**src/rtl/vend_pkg.sv**
```systemverilog
// Shared types and constants for the vending transaction sequencer.
package vend_pkg;

    localparam int unsigned CREDIT_W_DEF = 8;

    typedef enum logic [1:0] {
        StIdle,
        StCheck,
        StDispense,
        StChange
    } state_e;

    localparam logic [2:0] CODE_1 = 3'd1;
    localparam logic [2:0] CODE_2 = 3'd2;
    localparam logic [2:0] CODE_3 = 3'd3;
    localparam logic [2:0] CODE_4 = 3'd4;
    localparam logic [2:0] CODE_5 = 3'd5;
    localparam logic [2:0] CODE_6 = 3'd6;

    localparam int unsigned PRICE_1 = 110;
    localparam int unsigned PRICE_2 = 150;
    localparam int unsigned PRICE_3 = 190;
    localparam int unsigned PRICE_4 = 230;
    localparam int unsigned PRICE_5 = 243;
    localparam int unsigned PRICE_6 = 30;

    function automatic logic is_valid_code(input logic [2:0] code);
        return (code != 3'd0) && (code != 3'd7);
    endfunction

endpackage

```
**src/rtl/vend_price_rom.sv**
```systemverilog
// Combinational product-code to price lookup; valid is low for codes 0 and 7.
module vend_price_rom
    import vend_pkg::*;
#(
    parameter int unsigned CREDIT_W = CREDIT_W_DEF
) (
    input  logic [2:0]          code,
    output logic [CREDIT_W-1:0] price,
    output logic                valid
);

    always_comb begin
        price = '0;
        valid = is_valid_code(code);
        case (code)
            CODE_1:  price = CREDIT_W'(PRICE_1);
            CODE_2:  price = CREDIT_W'(PRICE_2);
            CODE_3:  price = CREDIT_W'(PRICE_3);
            CODE_4:  price = CREDIT_W'(PRICE_4);
            CODE_5:  price = CREDIT_W'(PRICE_5);
            CODE_6:  price = CREDIT_W'(PRICE_6);
            default: price = '0;
        endcase
    end

endmodule

```
**src/rtl/vend_txn_ctrl.sv**
```systemverilog
// Vending transaction sequencer: credit accumulation, price check, dispense and change handshakes.
// Optional idle auto-refund is enabled by defining VEND_IDLE_TIMEOUT_EN.
module vend_txn_ctrl
    import vend_pkg::*;
#(
    parameter int unsigned CREDIT_W    = CREDIT_W_DEF,
    parameter int unsigned TIMEOUT_CYC = 1000
) (
    input  logic                clk,
    input  logic                rst_n,
    input  logic                coin_valid,
    input  logic [CREDIT_W-1:0] coin_value,
    output logic                coin_reject,
    input  logic                sel_valid,
    input  logic [2:0]          sel_type,
    input  logic                cancel,
    output logic [CREDIT_W-1:0] credit,
    output logic                disp_valid,
    output logic [2:0]          disp_type,
    input  logic                disp_ready,
    output logic                chg_valid,
    output logic [CREDIT_W-1:0] chg_amt,
    input  logic                chg_ready,
    output logic                sold,
    output logic                short_err
);

    if (TIMEOUT_CYC == 0) begin : g_bad_timeout
        $error("TIMEOUT_CYC must be nonzero");
    end

    state_e              state_q, state_d;
    logic [CREDIT_W-1:0] credit_q, credit_d;
    logic [2:0]          sel_q, sel_d;
    logic                disp_valid_q, disp_valid_d;
    logic [2:0]          disp_type_q, disp_type_d;
    logic                chg_valid_q, chg_valid_d;
    logic [CREDIT_W-1:0] chg_amt_q, chg_amt_d;
    logic                sold_q, sold_d;
    logic                short_err_q, short_err_d;
    logic                coin_reject_q, coin_reject_d;

    logic [CREDIT_W-1:0] price;
    logic                price_valid;
    logic [CREDIT_W:0]   coin_sum;
    logic [CREDIT_W-1:0] credit_idle;
    logic                timeout_hit;

    vend_price_rom #(
        .CREDIT_W (CREDIT_W)
    ) u_price_rom (
        .code  (sel_q),
        .price (price),
        .valid (price_valid)
    );

`ifdef VEND_IDLE_TIMEOUT_EN
    localparam int unsigned CNT_W = $clog2(TIMEOUT_CYC + 1);

    logic [CNT_W-1:0] idle_cnt_q;
    logic             idle_quiet;

    assign idle_quiet  = (state_q == StIdle) && (credit_q != '0) && !coin_valid && !sel_valid;
    assign timeout_hit = idle_quiet && (idle_cnt_q == CNT_W'(TIMEOUT_CYC - 1));

    always_ff @(posedge clk) begin
        if (!rst_n || !idle_quiet || timeout_hit) begin
            idle_cnt_q <= '0;
        end else begin
            idle_cnt_q <= idle_cnt_q + 1'b1;
        end
    end
`else
    assign timeout_hit = 1'b0;
`endif

    assign coin_sum = {1'b0, credit_q} + {1'b0, coin_value};

    always_comb begin
        state_d       = state_q;
        credit_d      = credit_q;
        sel_d         = sel_q;
        disp_valid_d  = disp_valid_q;
        disp_type_d   = disp_type_q;
        chg_valid_d   = chg_valid_q;
        chg_amt_d     = chg_amt_q;
        sold_d        = 1'b0;
        short_err_d   = 1'b0;
        coin_reject_d = 1'b0;
        credit_idle   = credit_q;

        unique case (state_q)
            StIdle: begin
                // Coin is folded in first so a same-cycle selection sees the new credit.
                if (coin_valid) begin
                    if (coin_sum[CREDIT_W]) begin
                        coin_reject_d = 1'b1;
                    end else begin
                        credit_idle = coin_sum[CREDIT_W-1:0];
                    end
                end
                credit_d = credit_idle;
                if ((cancel || timeout_hit) && (credit_idle != '0)) begin
                    chg_valid_d = 1'b1;
                    chg_amt_d   = credit_idle;
                    state_d     = StChange;
                end else if (sel_valid) begin
                    sel_d   = sel_type;
                    state_d = StCheck;
                end
            end
            StCheck: begin
                if (price_valid && (credit_q >= price)) begin
                    credit_d     = credit_q - price;
                    disp_valid_d = 1'b1;
                    disp_type_d  = sel_q;
                    state_d      = StDispense;
                end else begin
                    short_err_d = 1'b1;
                    state_d     = StIdle;
                end
            end
            StDispense: begin
                if (disp_ready) begin
                    disp_valid_d = 1'b0;
                    disp_type_d  = 3'd0;
                    sold_d       = 1'b1;
                    if (credit_q != '0) begin
                        chg_valid_d = 1'b1;
                        chg_amt_d   = credit_q;
                        state_d     = StChange;
                    end else begin
                        state_d = StIdle;
                    end
                end
            end
            StChange: begin
                if (chg_ready) begin
                    chg_valid_d = 1'b0;
                    chg_amt_d   = '0;
                    credit_d    = '0;
                    state_d     = StIdle;
                end
            end
            default: state_d = StIdle;
        endcase

        if ((state_q != StIdle) && coin_valid) begin
            coin_reject_d = 1'b1;
        end
    end

    always_ff @(posedge clk) begin
        if (!rst_n) begin
            state_q       <= StIdle;
            credit_q      <= '0;
            sel_q         <= 3'd0;
            disp_valid_q  <= 1'b0;
            disp_type_q   <= 3'd0;
            chg_valid_q   <= 1'b0;
            chg_amt_q     <= '0;
            sold_q        <= 1'b0;
            short_err_q   <= 1'b0;
            coin_reject_q <= 1'b0;
        end else begin
            state_q       <= state_d;
            credit_q      <= credit_d;
            sel_q         <= sel_d;
            disp_valid_q  <= disp_valid_d;
            disp_type_q   <= disp_type_d;
            chg_valid_q   <= chg_valid_d;
            chg_amt_q     <= chg_amt_d;
            sold_q        <= sold_d;
            short_err_q   <= short_err_d;
            coin_reject_q <= coin_reject_d;
        end
    end

    assign credit      = credit_q;
    assign disp_valid  = disp_valid_q;
    assign disp_type   = disp_type_q;
    assign chg_valid   = chg_valid_q;
    assign chg_amt     = chg_amt_q;
    assign sold        = sold_q;
    assign short_err   = short_err_q;
    assign coin_reject = coin_reject_q;

endmodule

```
**config.mk**
```make
export PLATFORM = ihp-sg13g2
export DESIGN_NAME = vend_txn_ctrl
export DESIGN_NICKNAME = d
export VERILOG_FILES = /design/src/rtl/vend_pkg.sv /design/src/rtl/vend_price_rom.sv /design/src/rtl/vend_txn_ctrl.sv
export SDC_FILE = /design/constraint.sdc
export NUM_CORES = 1
export LEC_CHECK = 0
export BUFFER_PORTS_ARGS = -buffer_cell sg13g2_buf_2
export CELL_PAD_IN_SITES_DETAIL_PLACEMENT = 1
export CELL_PAD_IN_SITES_GLOBAL_PLACEMENT = 2
export CORE_ASPECT_RATIO = 0.8
export CORE_MARGIN = 25
export CORE_UTILIZATION = 40
export DETAILED_ROUTE_END_ITERATION = 6
export HOLD_SLACK_MARGIN = 0.03
export PLACE_DENSITY = 0.9
export SLEW_MARGIN = 10
export SYNTH_ARGS = -nofsm -noshare
export SYNTH_HDL_FRONTEND = slang
export SYNTH_SLANG_ARGS = --single-unit
```
**constraint.sdc**
```tcl
create_clock -name clk -period 4.4 [get_ports clk]
set_clock_uncertainty 0.05 [all_clocks]
set_input_delay 0 -clock clk [delete_from_list [all_inputs] [get_ports clk]]
set_output_delay 0 -clock clk [all_outputs]
set_load 0.05 [all_outputs]
```
==> impl_metrics.toml, run 1 <==
[yosys]
ys_ff_latch = 29
synth.cell_area_sq_um = 5485
synthCells = 433
yosysSeqAreaShare_pct = 25.90
avgSynthCellArea_sq_um = 12.67
synthTopCellsByArea = "dfrbpq_1 (26%), o21ai_1 (7.1%), a21oi_1 (5.8%)"
yosys.area.top_type = "dfrbpq_1"
yosysUniqueCellTypes = 36
synth_top_area_share_pct = 25.90
yosys_warnings = 1

[pwr]
power_switching_w = 0.0007554
clkPwrFrac_pct = 9.1
p_per_area_nw_per_um2 = 268.7
internal_power_w = 0.0008891
p_sw_share_pct = 45.92
leakage_nw = 414.6
power_w = 0.001645
power_frac_comb_pct = 59.6
peakVddDrop_mv = 3.685
seqPwrFrac_pct = 31.2

[critical_path]
end_kind = "register"
crit_arrival_ns = 2.94
cp-start-kind = "register"
max_stage_delay_ns = 0.52
critPathRequiredTime_ns = 4.46
critical_path_class = "reg2reg"
path_cells = "nor2_2, o21ai_1, a21oi_2, a221oi_1, o21ai_1, a21oi_1, nand2_1, a21o_1, nand2_1, a221oi_1, dlygate4sd3_1"
critPathMaxFanout = 8
critical_path.slowest_cell = "a221oi_1"

[min_path]
hp-class = "in2reg"

[routing]
drc = 0
vias_per_cell = 6.308
ant_nets = 0
dr_wl_metal4_um = 438
wl_metal2_um = 7412
wl_metal3_um = 6482
first_pass_iters = 4
drt-total-wl_um = 14380
first_iter_violations = 263
post_drt_wl_per_cell_um = 27.71
num_vias = 3274

[outcome]
outcome = "finished, final reports clean"

[sta]
drv_slew = 0
rsz0062_at_grt = "no"
hold_violations = 0
setup_tns_ns = 0
worst_pin_slew_ns = 0.5474
max_freq_mhz = 346.4
setup_violations = 0
slew_headroom_pct = 78.17
fin_crit_ns = 2.887
drv_fanout = 0
finalCritPeriodShare_pct = 65.62
setup_slack_ns = 1.513

[cells_and_area]
fillCellCount = 1028
drive_gt1_share_pct = 11.95
final_area_sq_um = 6122
fin_cells = 519
syn2layout_area_growth_pct = 11.61
n_antenna_cell = 0
nNetsFinal = 536

[die]
nWellTaps = 0
start_util_pct = 41.31
die_width_um = 180.9
die_y_um = 154.7
top_level_ports = 42
row_count = 27
design.die.area_sq_um = 27990
core_area_sq_um = 13280

[placed_design]
pre_cts_ws_ns = 1.647
place.gp.congestion = 0.4761
placedCellCount = 500
port-buffer-count = 41
placed_cell_area_sq_um = 5861
hpwl_um = 11790

[grt]
grt_pass1_vias = 3426
grt_pass1_wl_um = 22630
overflow = 0
antenna_found_initial = 0
grt_usage_pct = 6.889
grt_max_degree = 9

[flow_run]
maxCapViolCount = 0

[clocking]
cts_buffers = 9
clkLatencyLatePin_ns = 0.22
root_buffer = "buf_4"
cts.path.max_buffers = 2
cts_tree = "done"
clk_transition_reported_paths_ns = 0.04
ctsResizeCount = 0
clock-sinks = 29
htree_num_levels = 3
## flip-flops by register name (all words and copies together), names as in the netlist, 2 cells and up
register   flops
chg_amt        8
credit         8
disp_type      3
sel_q          3
state_q        2
## timing repair
item | CTS | global route
setup buffers | 0 | 0
hold buffers | 7 | 0
hold endpoints to repair | 9 | 0
## synthesized netlist by cell type
master and instances:
mux2_1 10, and3_1 6, xnor2_1 9, nor3_1 14, or2_1 5, a22oi_1 13
inv_1 18, nor2_2 4, and4_1 1, tiehi 1, nand2b_1 4, nand4_1 5
xor2_1 4, or3_1 3, nor4_1 7, nor2b_1 6, buf_2 8, a21oi_1 35
o21ai_1 43, dfrbpq_1 29, a221oi_1 14, a21oi_2 2, nor2_1 41, nand3b_1 8
nand2_1 42, buf_8 4, mux4_1 1, and2_1 21, buf_1 21, nor3_2 2
a21o_1 17, buf_4 4, buf_16 2, or4_1 4, nand3_1 21, nand2_2 4
## power groups by stage
stage | Combinational (W) | Clock (W) | Sequential (W)
5_1_grt | 0.00108 | 0.000167 | 0.000522
4_1_cts | 0.000984 | 0.000155 | 0.000514
3_5_place_dp | 0.000972 | 0 | 0.000519
6_report | 0.000981 | 0.000150 | 0.000514
3_3_place_gp | 0.000948 | 0 | 0.000518
2_1_floorplan | 0.000682 | 0 | 0.000608
## cells in the final DEF (no fill, tap or decap), types with 5 or more instances in the layout
| master | count |
|---|---|
| nor3_1 | 14 |
| nor2_1 | 41 |
| dlygate4sd3_1 | 7 |
| a221oi_1 | 14 |
| or2_1 | 5 |
| dfrbpq_1 | 29 |
| tiehi | 29 |
| inv_1 | 21 |
| nor4_1 | 7 |
| a21o_1 | 17 |
| nand3_1 | 21 |
| nand2_1 | 42 |
| and3_1 | 6 |
| a22oi_1 | 13 |
| buf_2 | 41 |
| nand3b_1 | 8 |
| mux2_1 | 10 |
| nor2b_1 | 6 |
| buf_4 | 9 |
| xnor2_1 | 9 |
| buf_1 | 37 |
| nand4_1 | 5 |
| and2_1 | 21 |
| o21ai_1 | 43 |
| a21oi_1 | 35 |
## cell type report
type / count / area, sq um / share of cell area, %
Clock buffer: 9 / 130.6 / 2.134
Tie cell: 29 / 210.5 / 3.438
Multi-Input combinational cell: 346 / 3491 / 57.02
Sequential cell: 29 / 1421 / 23.21
Inverter: 18 / 97.98 / 1.600
Timing Repair Buffer: 85 / 754.8 / 12.33
Clock inverter: 3 / 16.33 / 0.2667
## cell families after synthesis
family	count (synthesis)	synth area share, %
AND/OR/NAND/NOR	198	32.55
AO/OA/AOI/OAI	124	23.65
buffers and inverters	57	10.32
flip-flops	29	25.90
XOR/XNOR	13	3.441
multiplexers	11	4.003
other	1	0.1323
## routing by layer
| layer | global-route usage, % | share of wire [%] | vias to the layer above |
|---|---|---|---|
| Metal1 | - | - | 1694 |
| Metal2 | 17.47 | 52 | 1512 |
| Metal3 | 10.88 | 45 | 64 |
| Metal4 | 0 | 3.0 | 4 |
| Metal5 | 0 | 0.35 | - |
## per-stage QoR
stage | hold WS [ns] | utilization (%)
5_1_grt | 0.05799 | 46.11
2_1_floorplan | 0.06721 | -
4_1_cts | 0.04920 | 46.11
6_report | 0.05840 | 46.11
3_5_place_dp | 0.1334 | 44.14
3_3_place_gp | 0.1314 | 44.14
## path summary, 6_finish.rpt
| check | slack [ns] | startpoint | endpoint | cells after the start |
|---|---|---|---|---|
| worst min register to register | 0.26 | chg_valid$_SDFFE_PN0P_ | chg_valid$_SDFFE_PN0P_ | 2 |
| worst min-delay path | 0.06 | sel_valid | sel_q[0]$_SDFFE_PN0P_ | 4 |
| worst max-delay path | 1.51 | credit[1]$_SDFFE_PN0P_ | state_q[0]$_SDFFE_PN0P_ | 11 |
| worst max register to register | 1.51 | credit[1]$_SDFFE_PN0P_ | state_q[0]$_SDFFE_PN0P_ | 11 |
## worst max-delay path: cells and delay by family, from the launching register on
kind / cells / cell delay [ns]
AOI/OAI and AO/OA: 7 / 1.83
DFF: 1 / 0.26
buffers and inverters: 1 / 0.39
and+or+nand+nor: 3 / 0.23
No activity file was read; power rests on OpenSTA's default activity.
==> run 2: changes to the inputs <==
--- a/config.mk
+++ b/config.mk
@@ -5,15 +5,16 @@
 export SDC_FILE = /design/constraint.sdc
 export NUM_CORES = 1
 export LEC_CHECK = 0
+export ABC_AREA = 1
 export BUFFER_PORTS_ARGS = -buffer_cell sg13g2_buf_2
 export CELL_PAD_IN_SITES_DETAIL_PLACEMENT = 1
 export CELL_PAD_IN_SITES_GLOBAL_PLACEMENT = 2
 export CORE_ASPECT_RATIO = 0.8
 export CORE_MARGIN = 25
-export CORE_UTILIZATION = 40
+export CORE_UTILIZATION = 31
 export DETAILED_ROUTE_END_ITERATION = 6
 export HOLD_SLACK_MARGIN = 0.03
-export PLACE_DENSITY = 0.9
+export PLACE_DENSITY = 0.79
 export SLEW_MARGIN = 10
 export SYNTH_ARGS = -nofsm -noshare
 export SYNTH_HDL_FRONTEND = slang
==> constraint.sdc (replaced) <==
create_clock -name clk -period 2.4 [get_ports clk]
set_clock_uncertainty 0.05 [all_clocks]
set_input_delay 0 -clock clk [delete_from_list [all_inputs] [get_ports clk]]
set_output_delay 0 -clock clk [all_outputs]
set_load 0.05 [all_outputs]
==> run 2 against run 1 <==
Largest cell class unchanged. Critical endpoint is now credit[7]$_SDFFE_PN0P_. Utilization fell by 4.8 points. Die area fell by 4.5%. Largest power group unchanged. First-iteration DRC count fell by 58%.
==> impl_metrics.toml, run 2 <==
[outcome]
outcome = "finished, final reports clean"

[clocking]
clock-sinks = 29
clk_transition_reported_paths_ns = 0.04
root_buffer = "buf_4"
cts.path.max_buffers = 2
clkLatencyLatePin_ns = 0.22
cts_tree = "done"
cts_buffers = 9
htree_num_levels = 3

[routing]
drc = 0
first_pass_iters = 4
num_vias = 2366
first_iter_violations = 111
drt-total-wl_um = 10940
ant_nets = 0
vias_per_cell = 5.377
post_drt_wl_per_cell_um = 24.86

[yosys]
synth_mux_area_share_pct = 0
synth-compound-area-share_pct = 15.03
synth_comb_area_leader = "simple AND/OR/NAND/NOR gates"
yosys_warnings = 1
yosysUniqueCellTypes = 30
netlist_top_cells_count = "nand2_1 (63), inv_1 (36), a21oi_1 (33)"
synthTopCellsByArea = "dfrbpq_1 (36%), nand2_1 (11%), a21oi_1 (7.5%)"
yosys.area.top_type = "dfrbpq_1"
yosysSeqAreaShare_pct = 35.69
synth.cell_area_sq_um = 3981
synth-xor-area-share_pct = 5.106
yosysMostFrequentCell = "nand2_1"
synth_top_area_share_pct = 35.69
synth_simple_gate_area_share_pct = 36.47
synthCells = 315
avgSynthCellArea_sq_um = 12.64
ys_ff_latch = 29
ys.flop_type = "dfrbpq_1"

[grt]
grt_max_degree = 9
antenna_found_initial = 0
overflow = 0
grt_pass1_vias = 2492
grt_pass1_wl_um = 16450
grt_usage_pct = 5.334

[sta]
hold_violations = 0
worst_pin_slew_ns = 0.3566
max_freq_mhz = 442.3
slew_headroom_pct = 85.78
drv_slew = 0
finalCritPeriodShare_pct = 94.20
fin_crit_ns = 2.261
drv_fanout = 0
setup_tns_ns = 0
setup_violations = 0

[die]
design.die.area_sq_um = 26740
die_y_um = 151.4
top_level_ports = 42
nWellTaps = 0
die_width_um = 176.7
row_count = 26
core_area_sq_um = 12410
start_util_pct = 32.09

[cells_and_area]
fillCellCount = 975
final_common_cell = "nand2_1"
postLayoutCoreUtil_pct = 41.33
syn2layout_area_growth_pct = 28.81
drive_gt1_share_pct = 23.41
final_cell_mix = "nand2_1 (59), buf_2 (48), inv_1 (39), buf_1 (36), a21oi_1 (32)"
nNetsFinal = 457
n_antenna_cell = 0

[flow_run]
maxCapViolCount = 0

[critical_path]
critPathRequiredTime_ns = 2.44
crit_arrival_ns = 2.30
cp-start-kind = "register"
crit_start = "sel_q[2]$_SDFFE_PN0P_"
reg2regPathDepth = 21
critical_path_class = "reg2reg"
end_kind = "register"
critPathMaxFanout = 8
timing.rr.start = "sel_q[2]$_SDFFE_PN0P_"

[placed_design]
port-buffer-count = 41
hpwl_um = 8641
place.gp.congestion = 0.4870

[pwr]
leakage_nw = 427.3
power_switching_w = 0.001250
p_per_area_nw_per_um2 = 549.5
power_frac_comb_pct = 56.9
clkPwrFrac_pct = 9.5
internal_power_w = 0.001567
peakVddDrop_mv = 6.545
seqPwrFrac_pct = 33.6
p_sw_share_pct = 44.36

[min_path]
hp-class = "in2reg"
worstHoldStart = "coin_value[7]"
hold_depth = 4
## run 2: changes by cell type in the layout (fill, tap and decap cells not counted), sizes merged, moves of 10 or more
cell	previous run	this run
a21o	17	1
a221oi	14	0
and2	21	0
inv	21	42
mux2	10	0
nand2	46	79
nand3	21	11
nor2	45	29
o21ai	43	8
## run 2: timing repair
item	4_1_cts	5_1_grt
resized for setup	2	16
setup endpoints to repair	6	25
setup buffers	2	19
pin swaps	2	6
hold buffers	6	0
hold endpoints to repair	7	0
## run 2: final timing paths
check,slack [ns],endpoint
worst max register to register,0.14,credit[7]$_SDFFE_PN0P_
worst max-delay path,0.14,credit[7]$_SDFFE_PN0P_
worst min register to register,0.25,chg_amt[6]$_SDFFE_PN0P_
worst min-delay path,0.07,coin_reject$_SDFF_PN0_
## run 2: power by group through the flow
stage	combinational, W	clock (W)	sequential, W
after floorplan	0.000850	0	0.00114
after global placement	0.00145	0	0.000956
after detailed placement	0.00147	0	0.000957
after CTS	0.00150	0.000276	0.000950
after global routing	0.00177	0.000297	0.000963
final	0.00160	0.000269	0.000946
## run 2: cell families after synthesis
group,Yosys count
other cells,1
simple gates,165
xor+xnor,14
buf+inv,45
flops,29
compound gates,61
## run 2: worst max-delay path, stage by stage, from the launching register on
cell	delay, ns
dfrbpq_2	0.21
nand2_1	0.06
inv_1	0.05
o21ai_1	0.14
buf_2	0.12
xnor2_1	0.12
nand2_2	0.11
nand2_2	0.05
nand2_1	0.07
nand2_2	0.06
o21ai_1	0.09
a21o_1	0.14
nand2b_1	0.12
nor2b_2	0.12
nand2_1	0.05
nand2_2	0.06
nand2_1	0.06
nand3_1	0.12
buf_2	0.13
inv_4	0.06
nand2_1	0.06
a21oi_1	0.08
## run 2: stage by stage
stage | instances | hold WS (ns) | total power [W] | setup WS [ns] | cell area, sq um
after floorplan | 343 | 0.05699 | 0.001991 | 0.2431 | 4184
after global placement | 401 | 0.1310 | 0.002405 | -0.1023 | 4659
after detailed placement | 401 | 0.1311 | 0.002429 | -0.1719 | 4659
after CTS | 421 | 0.05459 | 0.002725 | 0.02525 | 4924
after global routing | 440 | 0.08871 | 0.003026 | -0.03384 | 5127
final | 440 | 0.06530 | 0.002818 | 0.1392 | 5127
## run 2: routing by layer
| metal | GRT usage (%) | wire length, um |
|---|---|---|
| Metal5 | 0 | 0 |
| Metal4 | 0.08186 | 189 |
| Metal2 | 12.74 | 5926 |
| Metal3 | 8.894 | 4821 |
## run 2: final cells by class
| cell class | count | area [sq um] | share of cell area, % |
|---|---|---|---|
| Clock inverter | 3 | 16.33 | 0.3185 |
| Clock buffer | 9 | 130.6 | 2.548 |
| Timing Repair Buffer | 91 | 818.3 | 15.96 |
| Inverter | 39 | 232.2 | 4.529 |
| Multi-Input combinational cell | 240 | 2293 | 44.73 |
| Tie cell | 29 | 210.5 | 4.105 |
| Sequential cell | 29 | 1426 | 27.81 |
==> run 3: changes to the inputs <==
--- a/config.mk
+++ b/config.mk
@@ -14,7 +14,7 @@
 export CORE_UTILIZATION = 31
 export DETAILED_ROUTE_END_ITERATION = 6
 export HOLD_SLACK_MARGIN = 0.03
-export PLACE_DENSITY = 0.79
+export PLACE_DENSITY_LB_ADDON = 0.1
 export SLEW_MARGIN = 10
 export SYNTH_ARGS = -nofsm -noshare
 export SYNTH_HDL_FRONTEND = slang
==> run 3 against run 2 <==
Clock power up 3%. Register-to-register slack better by 0.06 ns. Global-route usage up 0.13 points. Hold slack worse by 0.0032 ns. Largest cell class unchanged. Highest routed layer unchanged.
==> impl_metrics.toml, run 3 (synthesized netlist as in run 2, its figures left out) <==
[outcome]
outcome = "finished, final reports clean"

[placed_design]
hpwl_um = 8646
place.gp.congestion = 0.4877
placed_cell_area_sq_um = 4745
pre_cts_ws_ns = 0.04427
port-buffer-count = 41
placedCellCount = 411

[sta]
drv_slew = 0
hold_violations = 0
finalCritPeriodShare_pct = 91.63
drv_fanout = 0
worst_pin_slew_ns = 0.3761
fin_crit_ns = 2.199
setup_slack_ns = 0.2010
slew_headroom_pct = 85.00
whs_ns = 0.06211
max_freq_mhz = 454.7
setup_violations = 0

[cells_and_area]
ff_latch_area_sq_um = 1426
fin_cells = 440
syn2layout_area_growth_pct = 28.53
n_antenna_cell = 0
nNetsFinal = 457
final_area_sq_um = 5117
fillCellCount = 963
multi_input_area_sq_um = 2266
final_cell_mix = "nand2_1 (62), buf_2 (45), inv_1 (39), buf_1 (36), a21oi_1 (32)"
drive_gt1_share_pct = 22.05
final_common_cell = "nand2_1"

[grt]
grt_pass1_wl_um = 16660
grt_pass1_vias = 2619
grt_usage_pct = 5.465
antenna_found_initial = 0
grt_max_degree = 9
overflow = 0

[die]
row_count = 26
die_y_um = 151.4
top_level_ports = 42
start_util_pct = 32.09
core_area_sq_um = 12410
design.die.area_sq_um = 26740
die_width_um = 176.7
nWellTaps = 0

[pwr]
power_frac_comb_pct = 56.5
seqPwrFrac_pct = 33.8
p_per_area_nw_per_um2 = 555.6
peakVddDrop_mv = 6.606
power_w = 0.002843
p_sw_share_pct = 43.76
internal_power_w = 0.001598
clkPwrFrac_pct = 9.7
power_switching_w = 0.001244
leakage_nw = 430.8

[critical_path]
rrSetupSlack_ns = 0.20
timing.rr.start = "sel_q[2]$_SDFFE_PN0P_"
cp-start-kind = "register"
reg2regPathDepth = 21
critical_path.slowest_cell = "dfrbpq_2"
cp_common_cell = "nand2_1"
cp-endpoint = "credit[7]$_SDFFE_PN0P_"
path_cells = "nand2_1, inv_1, o21ai_1, buf_2, xnor2_1, nand2_2, nand2_2, nand2_1, nand2_1, o21ai_1, a21o_1, nand2b_1, nor2b_2, nand2_1, nand2_1, nand2_1, nand3_1, buf_2, inv_4, nand2_1, a21oi_1"
critPathRequiredTime_ns = 2.44
reg2reg_to = "credit[7]$_SDFFE_PN0P_"
max_stage_delay_ns = 0.21
crit_start = "sel_q[2]$_SDFFE_PN0P_"
end_kind = "register"
crit_arrival_ns = 2.24
critPathMaxFanout = 8
critical_path_class = "reg2reg"

[routing]
first_pass_iters = 4
ant_nets = 0
dr_wl_metal4_um = 129
drt-total-wl_um = 10780
first_iter_violations = 92
num_vias = 2343
vias_per_cell = 5.325
drc = 0
post_drt_wl_per_cell_um = 24.50
wl_metal3_um = 5073
wl_metal2_um = 5577

[clocking]
clk_transition_reported_paths_ns = 0.04
cts_tree = "done"
clock-sinks = 29
htree_num_levels = 3
cts_buffers = 9
cts.path.max_buffers = 2
clkLatencyLatePin_ns = 0.22
root_buffer = "buf_4"

[flow_run]
maxCapViolCount = 0

[min_path]
hp-class = "in2reg"
[run 3: power by group through the flow]
stage          Combinational, W  Clock [W]  Sequential (W)
2_1_floorplan          0.000850          0         0.00114
6_report                0.00161   0.000277        0.000960
3_3_place_gp            0.00152          0        0.000967
5_1_grt                 0.00179   0.000310        0.000979
4_1_cts                 0.00155   0.000284        0.000962
3_5_place_dp            0.00153          0        0.000969
[run 3: repair_timing]
action,in CTS,in global routing
resized for setup,0,13
hold endpoints to repair,8,0
setup endpoints to repair,0,25
setup buffers,0,12
hold buffers,6,0
[run 3: worst max-delay path: cells and delay by family (launching register included)]
family | cells | cell delay (ns)
AND/OR/NAND/NOR | 12 | 0.90
XOR/XNOR | 1 | 0.12
flip-flops | 1 | 0.21
AO/OA/AOI/OAI | 4 | 0.45
buffers and inverters | 4 | 0.35
[run 3: through the flow]
step	TNS, ns	util [%]
floorplan	0	-
global placement	0	38.24
detailed placement	0	38.24
CTS	0	40.22
global route	-0.03652	41.24
finish	0	41.24
[run 3: worst min-delay path by stage]
| stage | start | to | slack (ns) | cells after the start |
|---|---|---|---|---|
| after floorplan | disp_ready | sold$_SDFF_PN0_ | 0.06 | 2 |
| after global placement | rst_n | state_q[1]$_SDFFE_PN0P_ | 0.14 | 3 |
| after detailed placement | rst_n | state_q[1]$_SDFFE_PN0P_ | 0.14 | 3 |
| after CTS | sel_valid | sel_q[2]$_SDFFE_PN0P_ | 0.04 | 4 |
| after global routing | sel_valid | sel_q[2]$_SDFFE_PN0P_ | 0.06 | 4 |
| final | sel_valid | sel_q[2]$_SDFFE_PN0P_ | 0.06 | 4 |
[run 3: final cells by class]
cell class                 instances  share of cell area, %
tie                               29                  4.113
sequential                        29                  27.87
timing repair buffer              91                  16.31
clock buffer                       9                  2.553
clock inverter                     3                 0.3191
inverter                          39                  4.539
multi-input combinational        240                  44.29
[run 3: layer usage]
metal	up-vias	global-route usage, %	part of all wire, %
Metal1	1280	-	-
Metal2	1045	12.30	52
Metal3	18	9.699	47
Metal4	0	0.09823	1.2
Metal5	-	0	0
